===== config.mk =====
export PLATFORM = asap7
export DESIGN_NAME = key_conditioner_flat
export DESIGN_NICKNAME = d
export VERILOG_FILES = /design/src/rtl/key_conditioner_pkg.sv /design/src/rtl/key_conditioner_if.sv /design/src/rtl/key_debounce.sv /design/src/rtl/key_conditioner.sv /design/src/flat_wrapper.sv
export SDC_FILE = /design/constraint.sdc
export NUM_CORES = 1
export LEC_CHECK = 0
export ABC_AREA = 1
export BUFFER_PORTS_ARGS = -buffer_cell BUFx2_ASAP7_75t_R
export CORE_MARGIN = 1.5
export CORE_UTILIZATION = 48
export CORNER = TC
export DETAILED_ROUTE_END_ITERATION = 6
export HOLD_SLACK_MARGIN = 3.0
export MAX_ROUTING_LAYER = M5
export PLACE_DENSITY = 0.75
export REMOVE_ABC_BUFFERS = 1
export SKIP_LAST_GASP = 1
export SYNTH_ARGS = -nofsm -noshare
export SYNTH_HDL_FRONTEND = slang
export SYNTH_SLANG_ARGS = --single-unit

===== constraint.sdc =====
# times in ps, capacitances in fF
create_clock -name CLOCK_50 -period 350 [get_ports CLOCK_50]
set_clock_uncertainty 15 [all_clocks]
set_input_delay 70 -clock CLOCK_50 [delete_from_list [all_inputs] [get_ports CLOCK_50]]
set_output_delay 70 -clock CLOCK_50 [all_outputs]
set_load 0.5 [all_outputs]

===== src/rtl/key_conditioner_pkg.sv =====
// Shared definitions for the push-button conditioner: default sizing and
// the event FSM state encoding.
package key_conditioner_pkg;

    localparam int P_KEY_DEFAULT           = 4;
    localparam int DEBOUNCE_CYCLES_DEFAULT = 1000000;

    typedef enum logic {
        ST_ARMED = 1'b0,
        ST_HELD  = 1'b1
    } kcState_t;

endpackage


===== src/rtl/key_conditioner_if.sv =====
// Key/event bundle between the board buttons, the game controller and the
// conditioner. The conditioner uses the slave side.
interface key_conditioner_if
    import key_conditioner_pkg::*;
#(
    parameter int P_KEY = P_KEY_DEFAULT
);
    localparam int CODE_W = (P_KEY > 1) ? $clog2(P_KEY) : 1;

    logic [P_KEY-1:0]  KEY;
    logic              enable;
    logic [P_KEY-1:0]  keys_db;
    logic              press_valid;
    logic [CODE_W-1:0] press_code;
    logic              multi_error;

    modport master (
        output KEY,
        output enable,
        input  keys_db,
        input  press_valid,
        input  press_code,
        input  multi_error
    );

    modport slave (
        input  KEY,
        input  enable,
        output keys_db,
        output press_valid,
        output press_code,
        output multi_error
    );

endinterface


===== src/rtl/key_debounce.sv =====
// One push-button: 2-flop synchronizer followed by a stability counter that
// only lets a new level through after DEBOUNCE_CYCLES consecutive cycles.
module key_debounce #(
    parameter int DEBOUNCE_CYCLES = 4
) (
    input  logic clk,
    input  logic rst_n,
    input  logic i_keyRaw,
    output logic o_stable
);
    localparam int             CNT_W    = $clog2(DEBOUNCE_CYCLES + 1);
    localparam logic [CNT_W-1:0] CNT_LAST = CNT_W'(DEBOUNCE_CYCLES - 1);

    logic             r_sync1;
    logic             r_sync2;
    logic             r_stable;
    logic [CNT_W-1:0] r_count;

    // Released level is 1, so reset looks like "no button pressed".
    always_ff @(posedge clk or negedge rst_n) begin
        if (!rst_n) begin
            r_sync1 <= 1'b1;
            r_sync2 <= 1'b1;
        end else begin
            r_sync1 <= i_keyRaw;
            r_sync2 <= r_sync1;
        end
    end

    always_ff @(posedge clk or negedge rst_n) begin
        if (!rst_n) begin
            r_stable <= 1'b1;
            r_count  <= '0;
        end else if (r_sync2 == r_stable) begin
            r_count <= '0;
        end else if (r_count == CNT_LAST) begin
            r_stable <= ~r_stable;
            r_count  <= '0;
        end else begin
            r_count <= r_count + 1'b1;
        end
    end

    assign o_stable = r_stable;

endmodule


===== src/rtl/key_conditioner.sv =====
// Debounces the board push-buttons and turns single clean presses into
// one-cycle events with a key index; simultaneous presses raise multi_error.
module key_conditioner
    import key_conditioner_pkg::*;
#(
    parameter int P_KEY           = P_KEY_DEFAULT,
    parameter int DEBOUNCE_CYCLES = DEBOUNCE_CYCLES_DEFAULT
) (
    input  logic               CLOCK_50,
    input  logic               reset,
    key_conditioner_if.slave   bus
);
    localparam int CODE_W = (P_KEY > 1) ? $clog2(P_KEY) : 1;

    logic [P_KEY-1:0]  w_stable;
    logic [P_KEY-1:0]  w_keysDb;
    logic              w_anyKey;
    logic              w_multiKey;
    logic [CODE_W-1:0] w_keyIdx;

    kcState_t          r_state;
    kcState_t          w_nextState;
    logic              r_pressValid;
    logic              r_multiError;
    logic [CODE_W-1:0] r_pressCode;
    logic              w_pressValidNext;
    logic              w_multiErrorNext;
    logic [CODE_W-1:0] w_pressCodeNext;

    for (genvar g = 0; g < P_KEY; g++) begin : g_key
        key_debounce #(
            .DEBOUNCE_CYCLES (DEBOUNCE_CYCLES)
        ) u_debounce (
            .clk      (CLOCK_50),
            .rst_n    (reset),
            .i_keyRaw (bus.KEY[g]),
            .o_stable (w_stable[g])
        );
    end

    assign w_keysDb   = ~w_stable;
    assign w_anyKey   = |w_keysDb;
    // Clearing the lowest set bit leaves something only if two or more were set.
    assign w_multiKey = |(w_keysDb & (w_keysDb - P_KEY'(1)));

    always_comb begin
        w_keyIdx = '0;
        for (int i = 0; i < P_KEY; i++) begin
            if (w_keysDb[i]) begin
                w_keyIdx = CODE_W'(i);
            end
        end
    end

    always_comb begin
        w_nextState      = r_state;
        w_pressValidNext = 1'b0;
        w_multiErrorNext = 1'b0;
        w_pressCodeNext  = r_pressCode;
        case (r_state)
            ST_ARMED: begin
                if (w_multiKey) begin
                    w_multiErrorNext = 1'b1;
                    w_nextState      = ST_HELD;
                end else if (w_anyKey) begin
                    w_nextState = ST_HELD;
                    if (bus.enable) begin
                        w_pressValidNext = 1'b1;
                        w_pressCodeNext  = w_keyIdx;
                    end
                end
            end
            ST_HELD: begin
                if (!w_anyKey) begin
                    w_nextState = ST_ARMED;
                end
            end
            default: w_nextState = ST_ARMED;
        endcase
    end

    always_ff @(posedge CLOCK_50 or negedge reset) begin
        if (!reset) begin
            r_state      <= ST_ARMED;
            r_pressValid <= 1'b0;
            r_multiError <= 1'b0;
            r_pressCode  <= '0;
        end else begin
            r_state      <= w_nextState;
            r_pressValid <= w_pressValidNext;
            r_multiError <= w_multiErrorNext;
            r_pressCode  <= w_pressCodeNext;
        end
    end

    assign bus.keys_db     = w_keysDb;
    assign bus.press_valid = r_pressValid;
    assign bus.multi_error = r_multiError;
    assign bus.press_code  = r_pressCode;

endmodule

===== src/flat_wrapper.sv =====
// flat-port wrapper written by rule: the top's interface ports become plain ports
module key_conditioner_flat import key_conditioner_pkg::*;
#(
    parameter int P_KEY           = P_KEY_DEFAULT,
    parameter int DEBOUNCE_CYCLES = DEBOUNCE_CYCLES_DEFAULT
)
  (CLOCK_50, reset, bus_KEY, bus_enable, bus_keys_db, bus_press_valid, bus_press_code, bus_multi_error);
  key_conditioner_if #(.P_KEY(P_KEY)) bus_i ();
  input  logic CLOCK_50;
  input  logic reset;
  input wire logic [$bits(bus_i.KEY)-1:0] bus_KEY;
  input wire logic [$bits(bus_i.enable)-1:0] bus_enable;
  output wire logic [$bits(bus_i.keys_db)-1:0] bus_keys_db;
  output wire logic [$bits(bus_i.press_valid)-1:0] bus_press_valid;
  output wire logic [$bits(bus_i.press_code)-1:0] bus_press_code;
  output wire logic [$bits(bus_i.multi_error)-1:0] bus_multi_error;
  assign bus_i.KEY = bus_KEY;
  assign bus_i.enable = bus_enable;
  assign bus_keys_db = bus_i.keys_db;
  assign bus_press_valid = bus_i.press_valid;
  assign bus_press_code = bus_i.press_code;
  assign bus_multi_error = bus_i.multi_error;
  key_conditioner #(.P_KEY(P_KEY), .DEBOUNCE_CYCLES(DEBOUNCE_CYCLES)) u_core (.CLOCK_50(CLOCK_50), .reset(reset), .bus(bus_i));
endmodule

==> results.toml, run 1 <==
[run_status]
status = "finished, final reports clean"

[drt]
drcViolationCount = 0
wl_per_cell_um = 1.55
wl_m2_um = 511
dr_wl_m4_um = 87
vias = 4964
routed_wirelength_mm = 1.24
drt_iter0_markers = 103
ant_nets = 0
wl_m3_um = 611
routed_via_density = 6.24
drtPass1Iterations = 3

[cts]
htree_levels = 3
cts.reportedPaths.clkPinSlew_ps = 28
clk_latency_ps = 67
clock-sinks = 97
cts_buffers = 9
post_cts.repair.setup_buffers = 0
cts_hold_buffers = 9
clockBufferDepth = 2
cts-root-buf = "BUFx4"
cts_tree = "done"
cts-resized-gates = 0

[synth]
synth_top_flop_cell = "DFFASRHQNx1"
yosysUniqueCellTypes = 26
synth.area.top_cells = "DFFASRHQNx1 46%, NOR2x1 9.5%, NAND2x1 7.9%"
ys_ff_latch = 97
netlist_area_um2 = 80.2
synth.avg_cell_area_um2 = 0.141
syn-instance-count = 568
synth-async-reset-ratio = 1.00
synth_top_area_share = 0.459
ys.warnings.count = 1
synthTopCellsByCount = "97 x DFFASRHQNx1, 87 x NOR2x1, 76 x INVx1"
yosysMostFrequentCell = "DFFASRHQNx1"
synth-seq-area-share = 0.459
synth_area_leader_cell = "DFFASRHQNx1"

[timing]
timing_hold_violations_final = 0
setup_violations = 0
max_slew.worst_pin.slew_ps = 107
slew_headroom = 0.666
rsz0062_at_grt = "false"
period_share = 0.799
layout_min_cycle_time_ps = 280
finalSetupTns_ps = 0
fmax_mhz = 3570
finalMaxSlewViolations = 0

[floorplanning]
start_util = 0.490
ios = 15
coreArea_um2 = 164
dieArea_um2 = 254
dieWidth_um = 15.9
die_h_um = 15.9
fp-row-count = 47

[cells_and_area]
area_growth_pct = 13.1
final_cell_area_um2 = 90.7
final_nets = 704
drive_gt1_frac = 0.178
num_antenna_cells = 0

[power]
powerDensity_mw_per_mm2 = 4660
pwr-share-comb = 0.083
power.switching_uw = 144
vdd.ir_drop.worst_mv = 1.69
clkPwrFrac = 0.450
intPower_uw = 278
leakage_uw = 0.0573
swShare = 0.341
seq_power_share = 0.467
finalPower_uw = 422

[worst_setup_path]
cpPeakStageDelay_ps = 84
slowest_stage = "DFFASRHQNx1"
crit_path_cell_trace = "NOR2x2 -> NAND2x2 -> NOR2x2 -> NAND3x1 -> AND2x2 -> AND2x2"
end_kind = "register"
cp.required_ps = 385
startpoint_type = "register"
path_class = "reg2reg"
critPathBufInv = 0
regToRegSetupSlack_ps = 70
worst-path-max-fanout = 6
cp_top_family = "simple AND/OR/NAND/NOR gates"
crit_arrival_ps = 314

[grt]
grt_usage = 0.0828
grt_max_degree = 31
grt_pass1_wl_mm = 2.13
grt.overflow.total = 0
grt_pass1_vias = 4694

[flow_run]
cap_violations = 0

[placed_design]
port_buffers = 14
place_area_um2 = 88.3
hpwl_um = 940
place.gp.congestion = 0.552

[worst_hold_path]
min_path_type = "in2async"
## metal layers
| metal | track usage | share of wire | vias up |
|---|---|---|---|
| M7 | - | 0 | - |
| M6 | - | 0 | 0 |
| M5 | 0.0186 | 0.019 | 0 |
| M4 | 0.0141 | 0.070 | 20 |
| M3 | 0.125 | 0.49 | 204 |
| M2 | 0.153 | 0.41 | 2783 |
| M1 | - | - | 1957 |
## kinds of logic after synthesis
group / after synthesis / share of synthesized area
and+or+nand+nor: 299 / 0.369
DFF: 97 / 0.459
buffers and inverters: 84 / 0.0485
AOI/OAI and AO/OA: 77 / 0.103
xor gates and xnor gates: 10 / 0.0200
other: 1 / 0.000545
## state kept, by name (all words and copies together), names as in the netlist
register / cells
u_core.bus.press_valid: 1
u_core.g_key.u_debounce.r_count: 80
u_core.r_state: 1
u_core.bus.press_code: 2
u_core.g_key.u_debounce.r_sync1: 4
u_core.bus.multi_error: 1
u_core.g_key.u_debounce.o_stable: 4
u_core.g_key.u_debounce.r_sync2: 4
## area by class of cell
cell class	instances	area [um^2]
fill	842	73.1
multi-input combinational	386	39.5
sequential	97	36.8
tie	97	4.24
inverter	79	3.50
tap	94	2.74
timing repair buffer	27	2.22
clock buffer	11	1.30
clock inverter	5	0.452
## power by group through the flow
| stage | logic [uW] | clock network [uW] | registers (uW) |
|---|---|---|---|
| 2_1_floorplan | 22.2 | 0 | 203 |
| 3_3_place_gp | 33.0 | 0 | 204 |
| 3_5_place_dp | 33.4 | 0 | 204 |
| 4_1_cts | 35.2 | 193 | 197 |
| 5_1_grt | 37.9 | 204 | 197 |
| 6_report | 35.1 | 190 | 197 |
## worst paths after layout
path | startpoint | endpoint | cells past startpoint
min in group CLOCK_50 | bus_KEY[0] | u_core.g_key[0].u_debounce.r_sync1 | 3
setup reg to reg | u_core.g_key[2].u_debounce.r_count[3] | u_core.g_key[2].u_debounce.r_count[15] | 6
setup / recovery | u_core.g_key[2].u_debounce.r_count[3] | u_core.g_key[2].u_debounce.r_count[15] | 6
hold reg to reg | u_core.g_key[3].u_debounce.r_sync1 | u_core.g_key[3].u_debounce.r_sync2 | 1
hold / removal | reset | u_core.g_key[0].u_debounce.r_count[18] | 2
max in group asynchronous | reset | u_core.g_key[3].u_debounce.o_stable | 3
## layout by cell type, fill, tap and decap left out, types with 2 or more instances in the layout
| cell | Yosys | final |
|---|---|---|
| NOR2x1 | 87 | 87 |
| OR3x1 | 4 | 4 |
| INVx3 | 0 | 2 |
| AOI21x1 | 24 | 24 |
| NAND3x1 | 18 | 18 |
| AND3x1 | 48 | 48 |
| BUFx3 | 2 | 2 |
| NAND2x1 | 72 | 72 |
| INVx2 | 3 | 3 |
| AND4x1 | 7 | 7 |
| OR2x2 | 5 | 5 |
| NOR3x1 | 6 | 6 |
| TIEHIx1 | 1 | 97 |
| XNOR2x2 | 2 | 2 |
| OR4x1 | 3 | 3 |
| OA21x2 | 15 | 15 |
| NOR2x2 | 12 | 12 |
| NAND2x2 | 8 | 8 |
| BUFx4 | 0 | 9 |
| BUFx2 | 3 | 22 |
| AO21x1 | 18 | 18 |
| DFFASRHQNx1 | 97 | 97 |
| INVx1 | 76 | 76 |
| AND2x2 | 27 | 27 |
| OAI21x1 | 19 | 19 |
| XOR2x2 | 8 | 8 |
| NAND3x2 | 2 | 2 |
| BUFx6f | 0 | 3 |
## per-stage QoR
stage	hold WS, ps	worst slack (ps)	instances	util
floorplan	28.3	88.5	659	-
global placement	32.5	76.2	771	0.539
detailed placement	32.9	71.0	771	0.539
CTS	7.66	70.2	796	0.554
global route	5.07	59.1	796	0.554
finish	8.05	70.2	796	0.554
Power figures use the tool's default switching activity.
==> run 2: changes to the inputs <==
==> constraint.sdc (replaced) <==
# times in ps, capacitances in fF
create_clock -name CLOCK_50 -period 275 [get_ports CLOCK_50]
set_clock_uncertainty 15 [all_clocks]
set_input_delay 55 -clock CLOCK_50 [delete_from_list [all_inputs] [get_ports CLOCK_50]]
set_output_delay 55 -clock CLOCK_50 [all_outputs]
set_load 0.5 [all_outputs]
==> results.toml, run 2 (same netlist as run 1, synthesis figures left out) <==
[grt]
grt.overflow.total = 0
grt_pass1_wl_mm = 2.20
grt_usage = 0.0859
grt_pass1_vias = 4915
grt_max_degree = 37

[worst_setup_path]
worstRegToRegCells = 6
worst-path-max-fanout = 6
cp_top_family = "simple AND/OR/NAND/NOR gates"
path_class = "reg2reg"
reg2reg_to = "u_core.g_key[2].u_debounce.r_count[15]"
crit_arrival_ps = 308
startpoint_type = "register"
crit_path_cell_trace = "NOR2x2 -> NAND2x2 -> NOR2x2 -> NAND3x1 -> AND2x2 -> AND2x2"
slowest_stage = "DFFASRHQNx1"
critPathBufInv = 0
end_kind = "register"
timing.rr.start = "u_core.g_key[2].u_debounce.r_count[0]"
cpPeakStageDelay_ps = 76
regToRegSetupSlack_ps = 1
cp.required_ps = 309

[timing]
max_slew.worst_pin.slew_ps = 91.0
finalMaxSlewViolations = 0
whs_ps = 6.34
setup_violations = 0
fin_ws_ps = 1.28
rsz0062_at_grt = "true"
period_share = 0.995
layout_min_cycle_time_ps = 274
fmax_mhz = 3650
slew_headroom = 0.716
timing_hold_violations_final = 0

[cells_and_area]
final_cell_mix = "97 x DFFASRHQNx1, 97 x TIEHIx1, 87 x NOR2x1, 76 x INVx1, 70 x NAND2x1"
num_antenna_cells = 0
multiInputGateArea_um2 = 39.7
register_area_um2 = 36.8
largest_reg_flops = 80
fillers = 861
stdcell_count = 833
final_nets = 743
drive_gt1_frac = 0.223
largest_register = "u_core.g_key.u_debounce.r_count"
area_growth_pct = 17.3

[drt]
wl_m3_um = 670
top_layer = "M5"
dr_wl_m4_um = 89
drt_iter0_markers = 125
drtPass1Iterations = 4
wl_per_cell_um = 1.55
drcViolationCount = 0
ant_nets = 0
routed_wirelength_mm = 1.30
wl_m2_um = 508
vias = 5165
routed_via_density = 6.20

[cts]
cts.reportedPaths.clkPinSlew_ps = 27
cts_buffers = 9
clock-sinks = 97
clockBufferDepth = 2
cts_tree = "done"
clk_latency_ps = 66
htree_levels = 3
cts-root-buf = "BUFx4"

[worst_hold_path]
min_path_type = "in2async"

[floorplanning]
fp-row-count = 47
dieWidth_um = 15.9
start_util = 0.490
die_h_um = 15.9
coreArea_um2 = 164
dieArea_um2 = 254
ios = 15

[power]
leakage_uw = 0.0640
powerDensity_mw_per_mm2 = 5580
vdd.ir_drop.worst_mv = 2.03

[placed_design]
place_ws_ps = 5.84
hpwl_um = 982
port_buffers = 14
place.gp.congestion = 0.563
placed_cells = 801

[flow_run]
cap_violations = 0

[run_status]
status = "finished, final reports clean"
-- run 2: cell count changes in the layout (fill, tap and decap cells not counted), moves of 2 or more --
cell / delta
BUFx3: +35
BUFx2: +5
NAND2x1: -2
NAND2x2: +2
-- run 2: area by class of cell --
cell class | instances | area share
timing repair buffer | 66 | 0.0592
inverter | 79 | 0.0372
clock inverter | 2 | 0.00186
clock buffer | 12 | 0.0143
tap | 94 | 0.0291
multi-input combinational | 386 | 0.422
sequential | 97 | 0.391
tie | 97 | 0.0451
-- run 2: what timing repair did --
item / CTS / global route
endpoints found under the setup margin: 0 / 15
gates resized for setup: 0 / 3
setup buffers: 0 / 5
hold endpoints to repair: 18 / 2
hold buffers: 11 / 2
-- run 2: worst register-to-register path, stage by stage, from the launching register on --
cell and delay [ps]:
DFFASRHQNx1 76, NOR2x2 23, NAND2x2 26, NOR2x2 27
NAND3x1 41, AND2x2 31, AND2x2 19
-- run 2: per-layer routing --
| metal | vias to the layer above | track usage |
|---|---|---|
| M7 | - | - |
| M3 | 191 | 0.135 |
| M2 | 2919 | 0.154 |
| M1 | 2032 | - |
| M5 | 0 | 0.0187 |
| M4 | 23 | 0.0143 |
| M6 | 0 | - |
-- run 2: how the worst max path moves through the flow --
| stage | start | to | slack (ps) | cells after the start |
|---|---|---|---|---|
| floorplan | u_core.g_key[2].u_debounce.r_count[3] | u_core.g_key[2].u_debounce.r_count[15] | 13 | 6 |
| global placement | u_core.g_key[2].u_debounce.r_count[0] | u_core.g_key[2].u_debounce.r_count[15] | 12 | 6 |
| detailed placement | u_core.g_key[2].u_debounce.r_count[0] | u_core.g_key[2].u_debounce.r_count[13] | 6 | 7 |
| CTS | u_core.g_key[2].u_debounce.r_count[0] | u_core.g_key[2].u_debounce.r_count[15] | 0.007 | 6 |
| global route | u_core.g_key[2].u_debounce.r_count[0] | u_core.g_key[2].u_debounce.r_count[13] | -6 | 7 |
| finish | u_core.g_key[2].u_debounce.r_count[0] | u_core.g_key[2].u_debounce.r_count[15] | 1 | 6 |
-- run 2: through the flow --
| step | instance area [um^2] | TNS, ps | utilization | power [uW] |
|---|---|---|---|---|
| floorplan | 84.0 | 0 | - | 287 |
| global placement | 90.9 | 0 | 0.555 | 303 |
| detailed placement | 90.9 | 0 | 0.555 | 303 |
| CTS | 93.2 | 0 | 0.569 | 526 |
| global route | 94.1 | -25.1 | 0.574 | 546 |
| finish | 94.1 | 0 | 0.574 | 525 |
-- run 2: report_power, final --
part           total, uW  internal (uW)  switching (uW)
Combinational       49.6           15.8            33.8
Sequential           251            245            5.61
Clock                225           90.8             134
==> run 3: changes to the inputs <==
==> constraint.sdc (replaced) <==
# times in ps, capacitances in fF
create_clock -name CLOCK_50 -period 260 [get_ports CLOCK_50]
set_clock_uncertainty 15 [all_clocks]
set_input_delay 52 -clock CLOCK_50 [delete_from_list [all_inputs] [get_ports CLOCK_50]]
set_output_delay 52 -clock CLOCK_50 [all_outputs]
set_load 0.5 [all_outputs]
==> results.toml, run 3 (same netlist as run 1, synthesis figures left out) <==
[timing]
slew_headroom = 0.711
whs_ps = 12.4
fmax_mhz = 3830
finalMaxSlewViolations = 0
period_share = 1.00
timing_hold_violations_final = 0
rsz0062_at_grt = "true"
layout_min_cycle_time_ps = 261
max_slew.worst_pin.slew_ps = 92.6
setup_violations = 1
fin_ws_ps = -0.966

[run_status]
violations = "setup timing"
status = "complete, but fails checks"

[cells_and_area]
final_nets = 802
largest_register = "u_core.g_key.u_debounce.r_count"
num_antenna_cells = 0
largest_reg_flops = 80
final_util = 0.611
area_growth_pct = 24.8
final_cell_area_um2 = 100
stdcell_count = 894
drive_gt1_frac = 0.289
final_cell_mix = "97 x DFFASRHQNx1, 97 x TIEHIx1, 94 x BUFx3, 85 x NOR2x1, 75 x INVx1"

[worst_setup_path]
setup.worst_path.start = "u_core.g_key[1].u_debounce.r_count[1]"
timing.rr.start = "u_core.g_key[1].u_debounce.r_count[1]"
reg2reg_to = "u_core.g_key[1].u_debounce.r_count[13]"
cp.required_ps = 296
end_kind = "register"
crit_arrival_ps = 297
startpoint_type = "register"
path_class = "reg2reg"
worstRegToRegCells = 6
worst-path-max-fanout = 8
regToRegSetupSlack_ps = -1

[grt]
grt_usage = 0.0899
grt_pass1_wl_mm = 2.30
grt_max_degree = 39
grt.overflow.total = 0
grt_pass1_vias = 5178

[floorplanning]
fp-row-count = 47
die_h_um = 15.9
ios = 15
dieWidth_um = 15.9
start_util = 0.490
coreArea_um2 = 164
dieArea_um2 = 254

[placed_design]
place_area_um2 = 94.5
place.gp.congestion = 0.546
port_buffers = 14
placed_cells = 841
hpwl_mm = 1.02

[worst_hold_path]
whs_endpoint = "u_core.bus.press_valid"
min_path_type = "in2reg"
worstHoldPathCells = 4
min_from = "bus_enable"

[cts]
cts_tree = "done"
clockBufferDepth = 2
cts-root-buf = "BUFx4"
cts.reportedPaths.clkPinSlew_ps = 30
clock-sinks = 97
clk_latency_ps = 67
cts_buffers = 9
htree_levels = 3

[power]
finalPower_uw = 605
leakage_uw = 0.0761
powerDensity_mw_per_mm2 = 6040
vdd.ir_drop.worst_mv = 2.26

[drt]
routed_via_density = 5.96
dr_wl_m4_um = 82
ant_nets = 0
drt_iter0_markers = 97
wl_m3_um = 716
drtPass1Iterations = 3
vias = 5331
routed_wirelength_mm = 1.36
wl_m2_um = 533
drcViolationCount = 0
wl_per_cell_um = 1.52

[flow_run]
cap_violations = 0
-- run 3: cell types whose count changed in the layout (fill, tap and decap cells not counted), sizes merged --
| cell | before | now |
|---|---|---|
| BUF | 78 | 139 |
-- run 3: repair_timing --
action	CTS	global route
hold endpoints to repair	39	0
gates cloned	0	0
gates resized for setup	2	8
pin swaps	2	14
hold buffers	15	0
setup buffers	5	17
endpoints found under the setup margin	13	27
-- run 3: area by class of cell --
cell class / instances / area (um^2)
flip-flops and latches: 97 / 36.8
well taps: 94 / 2.74
inverters: 79 / 3.51
multi-input cells: 386 / 40.1
clock buffers: 14 / 1.75
repair buffers: 125 / 10.8
tie cells: 97 / 4.24
clock inverters: 2 / 0.204
fillers: 820 / 63.7
-- run 3: worst max-delay path by stage --
stage                                                   to  slack, ps  cells after the start
finish              u_core.g_key[1].u_debounce.r_count[13]         -1                      6
global route        u_core.g_key[1].u_debounce.r_count[13]         -8                      6
CTS                 u_core.g_key[2].u_debounce.r_count[13]         -2                      7
detailed placement  u_core.g_key[2].u_debounce.r_count[15]         -5                      6
global placement    u_core.g_key[2].u_debounce.r_count[15]          1                      6
floorplan           u_core.g_key[2].u_debounce.r_count[15]         -2                      6
-- run 3: where the power goes --
part           total [uW]  leakage [uW]  internal (uW)  switching (uW)
clock network         280       0.00249            129             151
registers             264        0.0142            259            5.08
logic                60.9        0.0595           22.2            38.6
total                 605        0.0761            410             195
-- run 3: metal layers --
layer | global-route usage | vias to the layer above | share of wire
M4 | 0.0135 | 23 | 0.060
M7 | - | - | 0
M1 | - | 2151 | -
M5 | 0.0194 | 0 | 0.020
M2 | 0.159 | 2959 | 0.39
M3 | 0.144 | 198 | 0.53
M6 | - | 0 | 0
-- run 3: through the flow --
step | setup WS [ps] | setup TNS, ps
final | -0.966 | -0.966
after global routing | -8.39 | -62.0
after CTS | -2.37 | -4.58
after detailed placement | -5.29 | -5.29
after global placement | 1.03 | 0
after floorplan | -1.55 | -4.67
-- run 3: critical path, cell delays in order (launching register included) --
cell	delay, ps
DFFASRHQNx1	72
NOR2x2	22
NAND2x2	23
NOR2x2	29
NAND3x1	35
XOR2x2	37
NOR2x2	9
